File: src/rtl/pc_pkg.sv
// Shared constants and next-PC source encoding for the program-counter unit.
package pc_pkg;

    localparam int INSN_BYTES = 4;

    typedef enum logic [2:0] {
        SEL_SEQ,
        SEL_BRANCH,
        SEL_REG,
        SEL_RAS,
        SEL_EXC,
        SEL_HOLD
    } pc_sel_e;

endpackage

File: src/rtl/pc_ras.sv
// Circular return-address stack: a push when full overwrites the oldest entry.
module pc_ras #(
    parameter int ADDR_W = 64,
    parameter int DEPTH  = 4
) (
    input  logic              clk,
    input  logic              reset,
    input  logic              push,
    input  logic              pop,
    input  logic [ADDR_W-1:0] din,
    output logic [ADDR_W-1:0] top,
    output logic              empty,
    output logic              full
);

    localparam int PW = $clog2(DEPTH);

    logic [DEPTH-1:0][ADDR_W-1:0] mem;
    logic [PW-1:0]                ptr;
    logic [PW-1:0]                top_idx;
    logic [PW:0]                  count;
    logic                         do_pop;

    // ptr is the next free slot; once the stack wraps it also marks the oldest entry
    assign top_idx = ptr - PW'(1);
    assign top     = mem[top_idx];
    assign empty   = (count == '0);
    assign full    = (count == (PW+1)'(DEPTH));
    assign do_pop  = pop & ~empty;

    always_ff @(posedge clk) begin
        if (reset) begin
            ptr   <= '0;
            count <= '0;
            for (int i = 0; i < DEPTH; i++) mem[i] <= '0;
        end else if (push && do_pop) begin
            mem[top_idx] <= din;
        end else if (push) begin
            mem[ptr] <= din;
            ptr      <= ptr + PW'(1);
            if (!full) count <= count + (PW+1)'(1);
        end else if (do_pop) begin
            ptr   <= top_idx;
            count <= count - (PW+1)'(1);
        end
    end

endmodule

File: src/rtl/pc_sequencer.sv
// Registered program counter with branch, register-indirect, RAS-return and exception redirect.
module pc_sequencer
    import pc_pkg::*;
#(
    parameter int              ADDR_W    = 64,
    parameter logic [ADDR_W-1:0] RESET_VEC = '0,
    parameter logic [ADDR_W-1:0] EXC_VEC   = 'h180,
    parameter int              RAS_DEPTH = 4
) (
    input  logic              clk,
    input  logic              reset,
    input  logic              stall,
    input  logic              exc_req,
    input  logic [ADDR_W-1:0] imm_offset,
    input  logic              branch,
    input  logic              zero,
    input  logic              uncond_branch,
    input  logic              link,
    input  logic              ret,
    input  logic              use_reg_target,
    input  logic [ADDR_W-1:0] reg_target,
    output logic [ADDR_W-1:0] pc,
    output logic [ADDR_W-1:0] pc_plus4,
    output logic [ADDR_W-1:0] link_addr,
    output logic              ras_empty,
    output logic              ras_full,
    output logic              misalign
);

    pc_sel_e           sel;
    logic [ADDR_W-1:0] pc_nxt;
    logic [ADDR_W-1:0] br_tgt;
    logic [ADDR_W-1:0] reg_tgt;
    logic [ADDR_W-1:0] ras_top;
    logic              taken;
    logic              ras_push;
    logic              ras_pop;
    logic              mis_nxt;

    assign pc_plus4  = pc + ADDR_W'(INSN_BYTES);
    assign link_addr = pc_plus4;
    assign br_tgt    = pc + (imm_offset << 2);
    assign reg_tgt   = {reg_target[ADDR_W-1:2], 2'b00};
    assign taken     = (branch & zero) | uncond_branch;

    // RAS only moves on cycles that actually advance the PC
    assign ras_push = uncond_branch & link & ~stall & ~exc_req;
    assign ras_pop  = ret & ~ras_empty & ~stall & ~exc_req;

    pc_ras #(.ADDR_W(ADDR_W), .DEPTH(RAS_DEPTH)) u_ras (
        .clk   (clk),
        .reset (reset),
        .push  (ras_push),
        .pop   (ras_pop),
        .din   (pc_plus4),
        .top   (ras_top),
        .empty (ras_empty),
        .full  (ras_full)
    );

    always_comb begin
        sel = SEL_SEQ;
        if (exc_req)             sel = SEL_EXC;
        else if (stall)          sel = SEL_HOLD;
        else if (ret)            sel = ras_empty ? SEL_REG : SEL_RAS;
        else if (use_reg_target) sel = SEL_REG;
        else if (taken)          sel = SEL_BRANCH;
    end

    always_comb begin
        pc_nxt  = pc;
        mis_nxt = 1'b0;
        case (sel)
            SEL_SEQ:    pc_nxt = pc_plus4;
            SEL_BRANCH: pc_nxt = br_tgt;
            SEL_REG: begin
                pc_nxt  = reg_tgt;
                mis_nxt = (reg_target[1:0] != 2'b00);
            end
            SEL_RAS:    pc_nxt = ras_top;
            SEL_EXC:    pc_nxt = EXC_VEC;
            SEL_HOLD: begin
                pc_nxt  = pc;
                mis_nxt = misalign;
            end
            default:    pc_nxt = pc;
        endcase
    end

    always_ff @(posedge clk) begin
        if (reset) begin
            pc       <= RESET_VEC;
            misalign <= 1'b0;
        end else begin
            pc       <= pc_nxt;
            misalign <= mis_nxt;
        end
    end

endmodule
File: config.mk
export PLATFORM = ihp-sg13g2
export DESIGN_NAME = pc_sequencer
export DESIGN_NICKNAME = d
export VERILOG_FILES = /design/src/rtl/pc_pkg.sv /design/src/rtl/pc_ras.sv /design/src/rtl/pc_sequencer.sv
export SDC_FILE = /design/constraint.sdc
export NUM_CORES = 1
export LEC_CHECK = 0
export ABC_CLOCK_PERIOD_IN_PS = 3650
export BUFFER_PORTS_ARGS = -buffer_cell sg13g2_buf_2
export CORE_MARGIN = 20
export CORE_UTILIZATION = 28
export CTS_CLUSTER_SIZE = 4
export DETAILED_ROUTE_END_ITERATION = 6
export PLACE_DENSITY = 0.51
export SLEW_MARGIN = 40
export SYNTH_ARGS = -nofsm -noshare
export SYNTH_HDL_FRONTEND = slang
export SYNTH_SLANG_ARGS = --single-unit
File: constraint.sdc
create_clock -name clk -period 3.65 [get_ports clk]
set_input_delay 1.095 -clock clk [delete_from_list [all_inputs] [get_ports clk]]
set_output_delay 1.095 -clock clk [all_outputs]
set_load 0.01 [all_outputs]
==> out/results.tsv, run 1 <==
metric	value	unit
drive_above_1_share	16.0	%
setup_viol	24	
hp-class	register to register	
port_buffers	330	
overflow	0	
end_kind	primary output	
worst_ep_arrival_time	2830	ps
vias	21140	
clock_power_share	49.3	%
drv_cap	0	
cts_root_buf	buf_16	
die_w	418	µm
wl_per_cell	33.5	µm
power.leakage	5890	nW
hold_viol_final	0	
synth_top_area_cell	dfrbpq_1	
finalCritPeriodShare	107	%
io_pins	333	
finalWirelength	121	mm
antenna_found_initial	1	
drtPass1Iterations	4	
metal4WireLength	1.69	mm
yosysMostFrequentCell	nor2_1	
grt_usage	8.77	%
pwr-share-seq	40.5	%
numCtsBuffers	99	
timing.final.ws_setup	-273	ps
crit_type	register to primary output	
clk_latency	350	ps
dp_hpwl	95.2	mm
placementRows	99	
violations	max-fanout violations, negative setup slack	
slew_headroom	81.0	%
fp.coreArea	0.141	mm²
tap_cells	0	
wl_metal2	63.2	mm
ys_seq_elements	326	
fin_crit	3920	ps
start_util	28.3	%
cp.required	2550	ps
ys_top_cells_by_count	621 x nor2_1, 358 x buf_1, 326 x dfrbpq_1	
drt_iter0_drc	967	
postRouteAntennaNets	0	
dp_cells	3428	
ys_warn_count	1	
synthFlopType	dfrbpq_1	
ctsHoldBuffers	0	
place_congestion	0.539	
peakVddDrop	4.93	mV
grt_pass1_vias	22008	
path_clk_slew	20	ps
drv_fanout	1	
syn_to_final_growth	29.2	%
syn_area	0.0400	mm²
vias_per_cell	5.86	
slew_violations	0	
grt_pass1_wl	174	mm
hold_start	misalign	
diodes	0	
synth_seq_area_share	39.9	%
fin_cells	3605	
fin_nets	3730	
skew	26.3	ps
power_frac_comb	10.2	%
p_sw	2.42	mW
synth.distinct_cells	37	
finish.utilization	36.6	%
wl_metal3	55.7	mm
grt_start_max_net_pins	17	
dp_worst_setup_slack	-68.0	ps
synthTopCellsByArea	dfrbpq_1 40%, nor2_1 11%, buf_1 6.5%	
die-height	418	µm
total_power	12.4	mW
status	finished, violations left	
rsz0062_at_grt	true	
worstMarginPinSlew	477	ps
avgSynthCellArea	14.5	µm²
critPathLaunchType	register	
yosysTopAreaCellShare	39.9	%
syn_inst	2764	
cts_tree	done	
critPathMaxFanout	3	
p_per_area	240	mW/mm²
fmax	255	MHz
h-tree-depth	4	
p_int	9.97	mW
swShare	19.5	%
die_area	0.175	mm²
cts_sinks	326	
reg2reg_from	pc[5]	
drcViolationCount	0	
startpoint	pc[5]	
cts_max_path_buffers	3	
## layer usage
| metal | vias to the layer above | track usage, % | part of all wire [%] |
|---|---|---|---|
| Metal5 | - | 0 | 0.017 |
| Metal4 | 2 | 0.00950 | 1.4 |
| Metal3 | 271 | 14.8 | 46 |
| Metal2 | 9910 | 20.8 | 52 |
| Metal1 | 10957 | - | - |
## final timing paths
kind / endpoint / depth (start not counted) / slack, ps
hold reg to reg: misalign / 2 / 300
setup / recovery: pc_plus4[62] / 18 / -270
setup reg to reg: pc[61] / 21 / 640
hold / removal: misalign / 2 / 300
## layout make-up
class	instances	area (µm²)
multi-input combinational	1954	20400
clock buffer	113	5130
fill	9127	89500
inverter	69	376
tie	326	2370
sequential	326	16000
timing repair buffer	816	7400
clock inverter	1	7.26
## per-stage QoR
step / TNS, ps / instance area [µm²] / hold slack [ps]
4_1_cts: -5870 / 51000 / 299
3_3_place_gp: -199 / 45500 / 287
6_report: -3180 / 51700 / 300
3_5_place_dp: -310 / 45500 / 293
2_1_floorplan: 0 / 42300 / 277
5_1_grt: -15700 / 51700 / 316
## worst max-delay path, stage by stage, from the launching register on
cell and delay [ps]:
dfrbpq_2 180, and4_2 230, nand4_1 120, buf_2 120, nor4_2 150, nand3_1 140, buf_2 110, nor3_2 170
buf_8 140, nand4_1 90, buf_4 110, nor3_2 100, and2_2 130, and3_2 160, buf_2 80, nand3_1 110
xnor2_1 150, buf_8 110, buf_8 70
## kinds of logic after synthesis
kind of cell / share of synthesized area, %
muxes: 6.28
AOI/OAI and AO/OA: 11.9
buffers and inverters: 9.08
xor gates and xnor gates: 6.64
DFF: 39.9
other: 0.0182
and+or+nand+nor: 26.1
## power groups by stage
| stage | combinational (mW) | clock (mW) | sequential, mW |
|---|---|---|---|
| global placement | 1.23 | 0 | 5.05 |
| global route | 1.40 | 6.31 | 5.03 |
| CTS | 1.25 | 6.14 | 5.02 |
| detailed placement | 1.23 | 0 | 5.05 |
| floorplan | 0.808 | 0 | 5.03 |
| finish | 1.27 | 6.12 | 5.02 |
## flip-flops by register name, indices dropped and copies added (netlist names)
signal       count
u_ras.mem      256
pc              64
u_ras.count      3
u_ras.ptr        2
misalign         1
## layout by cell type (no fill, tap or decap), drive strengths merged
cell      n
mux4     64
nand4    16
buf     929
a21o     51
xor2     64
dfrbpq  326
nand3b    5
or3       6
a22oi    25
nor2b    20
or4       4
and2     43
o21ai   139
xnor2   119
nand2   133
mux2      4
nand3    48
nor2    621
tiehi   326
nor3    290
and4      8
nor4     13
a21oi   111
a221oi  107
or2      21
nand2b   28
and3     14
inv      70
## timing repair
action / 4_1_cts / 5_1_grt
setup buffers: 20 / 44
endpoints found under the setup margin: 59 / 84
gates resized for setup: 29 / 39
pin swaps: 11 / 30
Power figures use the tool's default switching activity.
==> run 2: changes to the inputs <==
Settings changed: CORE_MARGIN 20 to 30, RECOVER_POWER from default to 50.
==> out/results.tsv, run 2 (synthesis gave the netlist of run 1 again) <==
metric	value	unit	change
p_per_area	239	mW/mm²	was 240 mW/mm²
drv_fanout	1		unchanged
cp.required	2550	ps	about the same
setup_viol	13		was 24
cts_root_buf	buf_16		unchanged
finish.utilization	36.7	%	was 36.6%
grt_pass1_wl	178	mm	was 174 mm
drt_iter0_drc	1132		was 967
cpPeakStageDelay	220	ps	was 230 ps
port_buffers	330		unchanged
finalCritPeriodShare	106	%	was 107%
clk_latency	350	ps	about the same
h-tree-depth	4		unchanged
wl_metal3	56.6	mm	was 55.7 mm
placementRows	99		unchanged
worst_ep_arrival_time	2770	ps	was 2830 ps
drive_above_1_share	15.4	%	was 16.0%
fmax	259	MHz	was 255 MHz
wl_metal2	65.9	mm	was 63.2 mm
r2r_cells	38		was 21
timing.final.ws_setup	-217	ps	was -273 ps
diodes	0		unchanged
grt_usage	8.33	%	was 8.77%
numCtsBuffers	99		unchanged
dp_hpwl	99.8	mm	was 95.2 mm
slew_headroom	73.4	%	was 81.0%
path_clk_slew	20	ps	about the same
drtPass1Iterations	5		was 4
finalWirelength	125	mm	was 121 mm
cpMostUsedCell	buf_4		
drcViolationCount	0		unchanged
ctsHoldBuffers	0		unchanged
regArea	0.0160	mm²	about the same
peakVddDrop	7.76	mV	was 4.93 mV
critPathMaxFanout	3		unchanged
slowest_stage	and4_2		unchanged
antenna_found_initial	1		unchanged
hold_viol_final	0		unchanged
crit_type	register to primary output		unchanged
cts_tree	done		unchanged
postRouteAntennaNets	0		unchanged
overflow	0		unchanged
fin_cells	3621		was 3,605
io_pins	333		unchanged
wl_per_cell	34.6	µm	was 33.5 µm
worstMarginPinSlew	666	ps	was 477 ps
hp-class	register to register		unchanged
dp_cells	3415		was 3,428
violations	max-fanout violations, negative setup slack		unchanged
final_common_cell	nor2_1		unchanged
tns	-1770	ps	was -3180 ps
grt_pass1_vias	22096		was 22,008
metal4WireLength	2.57	mm	was 1.69 mm
syn_to_final_growth	29.5	%	was 29.2%
power.leakage	5860	nW	was 5890 nW
status	finished, violations left		unchanged
drv_cap	0		unchanged
vias	21426		was 21,140
rsz0062_at_grt	true		unchanged
die_w	438	µm	was 418 µm
slew_violations	0		unchanged
skew	16.3	ps	was 26.3 ps
cts_sinks	326		unchanged
fin_crit	3870	ps	was 3920 ps
place_congestion	0.532		was 0.539
largest_reg_flops	256		unchanged
start_util	28.3	%	unchanged
final_cell_area	0.0518	mm²	was 0.0517 mm²
fp.coreArea	0.141	mm²	unchanged
critPathLaunchType	register		unchanged
holdPathStages	2		unchanged
multi_input_area	0.0204	mm²	about the same
vias_per_cell	5.92		was 5.86
tap_cells	0		unchanged
fillers	9209		was 9,127
grt_start_max_net_pins	17		unchanged
crit_chain	and4_2, buf_1, nand4_1, buf_4, nor4_2, nand3_1, buf_4, nor3_2, buf_8, nand4_1, buf_2, nor3_2, and2_2, and3_2, and4_2, xor2_1, buf_4, buf_8		was and4_2, nand4_1, buf_2, nor4_2, nand3_1, buf_2, nor3_2, buf_8, nand4_1, buf_4, nor3_2, and2_2, and3_2, buf_2, nand3_1, xnor2_1, buf_8, buf_8
end_kind	primary output		unchanged
fin_nets	3746		was 3,730
die-height	438	µm	was 418 µm
most-common-layout-cells	618 x nor2_1, 424 x buf_1, 348 x buf_2		was 619 x nor2_1, 389 x buf_1, 371 x buf_2
place_area	0.0454	mm²	was 0.0455 mm²
cts_max_path_buffers	3		unchanged
largest-register	u_ras.mem		unchanged
die_area	0.192	mm²	was 0.175 mm²
reg_top3	u_ras.mem (256), pc (64), u_ras.count (3)		unchanged
[run 2: cell types whose count changed in the layout (fill, tap and decap cells not counted)]
cell      previous run  this run
buf_1              389       424
buf_2              371       348
buf_8               40        45
buf_16             114       113
dfrbpq_1           325       326
dfrbpq_2             1         0
nor2_1             619       618
nor2_2               2         3
[run 2: what timing repair did]
item,4_1_cts,5_1_grt
setup buffers,60,37
endpoints found under the setup margin,66,65
gates resized for setup,18,58
pin swaps,21,21
[run 2: cell type report]
class / count / area share (%)
Multi-Input combinational cell: 1954 / 39.5
Sequential cell: 326 / 30.8
Timing Repair Buffer: 832 / 14.5
Clock buffer: 113 / 9.89
Tie cell: 326 / 4.57
Inverter: 69 / 0.725
Clock inverter: 1 / 0.0140
[run 2: per-layer routing]
metal / vias to the layer above / part of all wire, % / track usage, %
Metal1: 10994 / - / -
Metal2: 10036 / 53 / 20.0
Metal3: 390 / 45 / 13.8
Metal4: 6 / 2.1 / 0.0370
Metal5: - / 0.050 / 0
[run 2: power by group]
group          internal, mW  switching [mW]  total [mW]
Combinational         0.537           0.741        1.28
Clock                  4.47            1.63        6.11
Sequential             4.96          0.0560        5.02
[run 2: per-stage QoR]
| step | total power [mW] | setup WS (ps) | hold WS, ps |
|---|---|---|---|
| 6_report | 12.4 | -217 | 298 |
| 5_1_grt | 12.7 | -540 | 311 |
| 4_1_cts | 12.4 | -338 | 298 |
| 3_5_place_dp | 6.29 | -45.5 | 293 |
| 3_3_place_gp | 6.29 | -10.6 | 285 |
| 2_1_floorplan | 5.83 | 6.47 | 277 |
[run 2: final timing paths]
kind                                    from       endpoint  slack [ps]
worst max register to register         pc[5]         pc[45]        -200
worst min register to register  u_ras.mem[1]   u_ras.mem[1]         300
worst min-delay path            u_ras.mem[1]   u_ras.mem[1]         300
worst max-delay path                   pc[5]  link_addr[63]        -220
[run 2: worst max-delay path, delay by kind of cell (launching register included)]
family,cells,cell delay [ps]
and+or+nand+nor,10,1360
xor gates and xnor gates,1,120
DFF,1,180
buffers and inverters,7,750
==> run 3: changes to the inputs <==
Settings changed: CTS_BUF_LIST from default to sg13g2_buf_4.
==> out/results.tsv, run 3 (synthesis gave the netlist of run 1 again) <==
metric	value	unit	change
clock_power_share	25.6	%	was 49.2%
drv_cap	0		unchanged
critPathLaunchType	register		unchanged
power.leakage	5940	nW	was 5860 nW
rrSetupSlack	-480	ps	was -200 ps
fmax	242	MHz	was 259 MHz
holdWs	303	ps	was 298 ps
status	finished, violations left		unchanged
drcViolationCount	0		unchanged
finalWirelength	125	mm	about the same
fin_nets	3772		was 3,746
setup_viol	40		was 13
drive_above_1_share	15.2	%	was 15.4%
timing.final.ws_setup	-482	ps	was -217 ps
vias_per_cell	5.90		was 5.92
cp.required	4060	ps	was 2550 ps
vias	21505		was 21,426
slowest_stage	and4_1		was and4_2
worst_ep_arrival_time	4540	ps	was 2770 ps
cts_tree	done		unchanged
die_area	0.192	mm²	unchanged
h-tree-depth	4		unchanged
rsz0062_at_grt	true		unchanged
antenna_found_initial	2		was 1
dp_hpwl	99.8	mm	unchanged
violations	max-fanout violations, negative setup slack		unchanged
cpPeakStageDelay	220	ps	about the same
swShare	21.7	%	was 19.5%
grt_usage	8.30	%	was 8.33%
peakVddDrop	3.22	mV	was 7.76 mV
hold_viol_final	0		unchanged
syn_to_final_growth	21.2	%	was 29.5%
hp-class	register to register		unchanged
p_sw	1.83	mW	was 2.42 mW
reg_top3	u_ras.mem (256), pc (64), u_ras.count (3)		unchanged
pwr-share-seq	59.2	%	was 40.5%
fin_crit	4130	ps	was 3870 ps
cts_max_path_buffers	3		unchanged
cpMostUsedCell	buf_1		was buf_4
drt_iter0_drc	1089		was 1,132
diodes	0		unchanged
io_pins	333		unchanged
power_frac_comb	15.2	%	was 10.3%
die_w	438	µm	unchanged
tap_cells	0		unchanged
worstMarginPinSlew	574	ps	was 666 ps
drv_fanout	1		unchanged
overflow	0		unchanged
crit_type	register to register		was register to primary output
total_power	8.44	mW	was 12.4 mW
most-common-layout-cells	618 x nor2_1, 457 x buf_1, 341 x buf_2		was 618 x nor2_1, 424 x buf_1, 348 x buf_2
cts_root_buf	buf_4		was buf_16
place_area	0.0454	mm²	unchanged
largest_reg_flops	256		unchanged
grt_start_max_net_pins	17		unchanged
dp_cells	3415		unchanged
clk_latency	530	ps	was 350 ps
top_usage_layer	Metal2		unchanged
die-height	438	µm	unchanged
place_congestion	0.532		unchanged
path_clk_slew	40	ps	was 20 ps
wl_per_cell	34.2	µm	was 34.6 µm
p_per_area	174	mW/mm²	was 239 mW/mm²
skew	25.1	ps	was 16.3 ps
fp.coreArea	0.141	mm²	unchanged
drtPass1Iterations	5		unchanged
grt_pass1_wl	178	mm	about the same
final_cell_area	0.0485	mm²	was 0.0518 mm²
slew_headroom	77.1	%	was 73.4%
final_common_cell	nor2_1		unchanged
dp_worst_setup_slack	-45.5	ps	unchanged
finalCritPeriodShare	113	%	was 106%
numCtsBuffers	99		unchanged
grt_pass1_vias	22058		was 22,096
start_util	28.3	%	unchanged
grtUsagemetal2	19.8	%	was 20.0%
gr-usage-metal3	13.8	%	about the same
port_buffers	330		unchanged
postRouteAntennaNets	0		unchanged
cts_sinks	326		unchanged
use_metal4	0.0762	%	was 0.0370%
end_kind	register		was primary output
critPathMaxFanout	2		was 3
largest-register	u_ras.mem		unchanged
placementRows	99		unchanged
fin_cells	3648		was 3,621
slew_violations	0		unchanged
p_int	6.61	mW	was 9.97 mW
==> run 3: cell count changes in the layout (fill, tap and decap cells not counted) <==
cell	previous run	this run
buf_4	15	132
buf_16	113	0
buf_1	424	457
buf_2	348	341
nand2_1	127	121
nand2_2	6	12
buf_8	45	41
inv_1	69	71
inv_2	1	0
==> run 3: stage by stage <==
step / util (%) / TNS, ps
floorplan: - / 0
global route: 34.3 / -25940
global placement: 32.1 / -27.4
CTS: 33.9 / -15140
detailed placement: 32.1 / -82.8
finish: 34.3 / -6310
==> run 3: routing by layer <==
layer	wire length (µm)	vias up
Metal3	56700	369
Metal5	99	-
Metal1	-	11046
Metal4	2520	10
Metal2	65500	10080
==> run 3: final cells by class <==
class                      count  area (µm²)
fill                        9510       92700
multi-input combinational   1954       20500
sequential                   326       16000
timing repair buffer         858        7650
tie                          326        2370
clock buffer                 113        1640
inverter                      69         376
clock inverter                 2        10.9
==> run 3: what timing repair did <==
action | in CTS | in global routing
pin swaps | 27 | 31
hold buffers | 0 | 0
setup buffers | 74 | 49
hold endpoints to repair | 0 | 0
endpoints found under the setup margin | 86 | 95
resized for setup | 21 | 61
==> run 3: power groups by stage <==
stage                     Sequential [mW]  Combinational, mW  Clock, mW
after floorplan                      5.03              0.808          0
after global placement               5.05               1.24          0
after detailed placement             5.05               1.24          0
after CTS                            5.00               1.27       2.17
after global routing                 5.00               1.41       2.34
final                                5.00               1.28       2.16
==> run 3: final timing paths <==
path | start | end | depth (start not counted)
setup reg to reg | pc[5] | pc[45] | 42
hold / removal | u_ras.mem[64] | u_ras.mem[64] | 2
setup / recovery | pc[5] | pc[45] | 42
hold reg to reg | u_ras.mem[64] | u_ras.mem[64] | 2
==> run 3: worst max-delay path, delay by kind of cell (launching register included) <==
| family | cells | cell delay [ps] |
|---|---|---|
| simple gates | 9 | 1390 |
| flops | 1 | 190 |
| buf+inv | 31 | 2200 |
| compound gates | 2 | 200 |
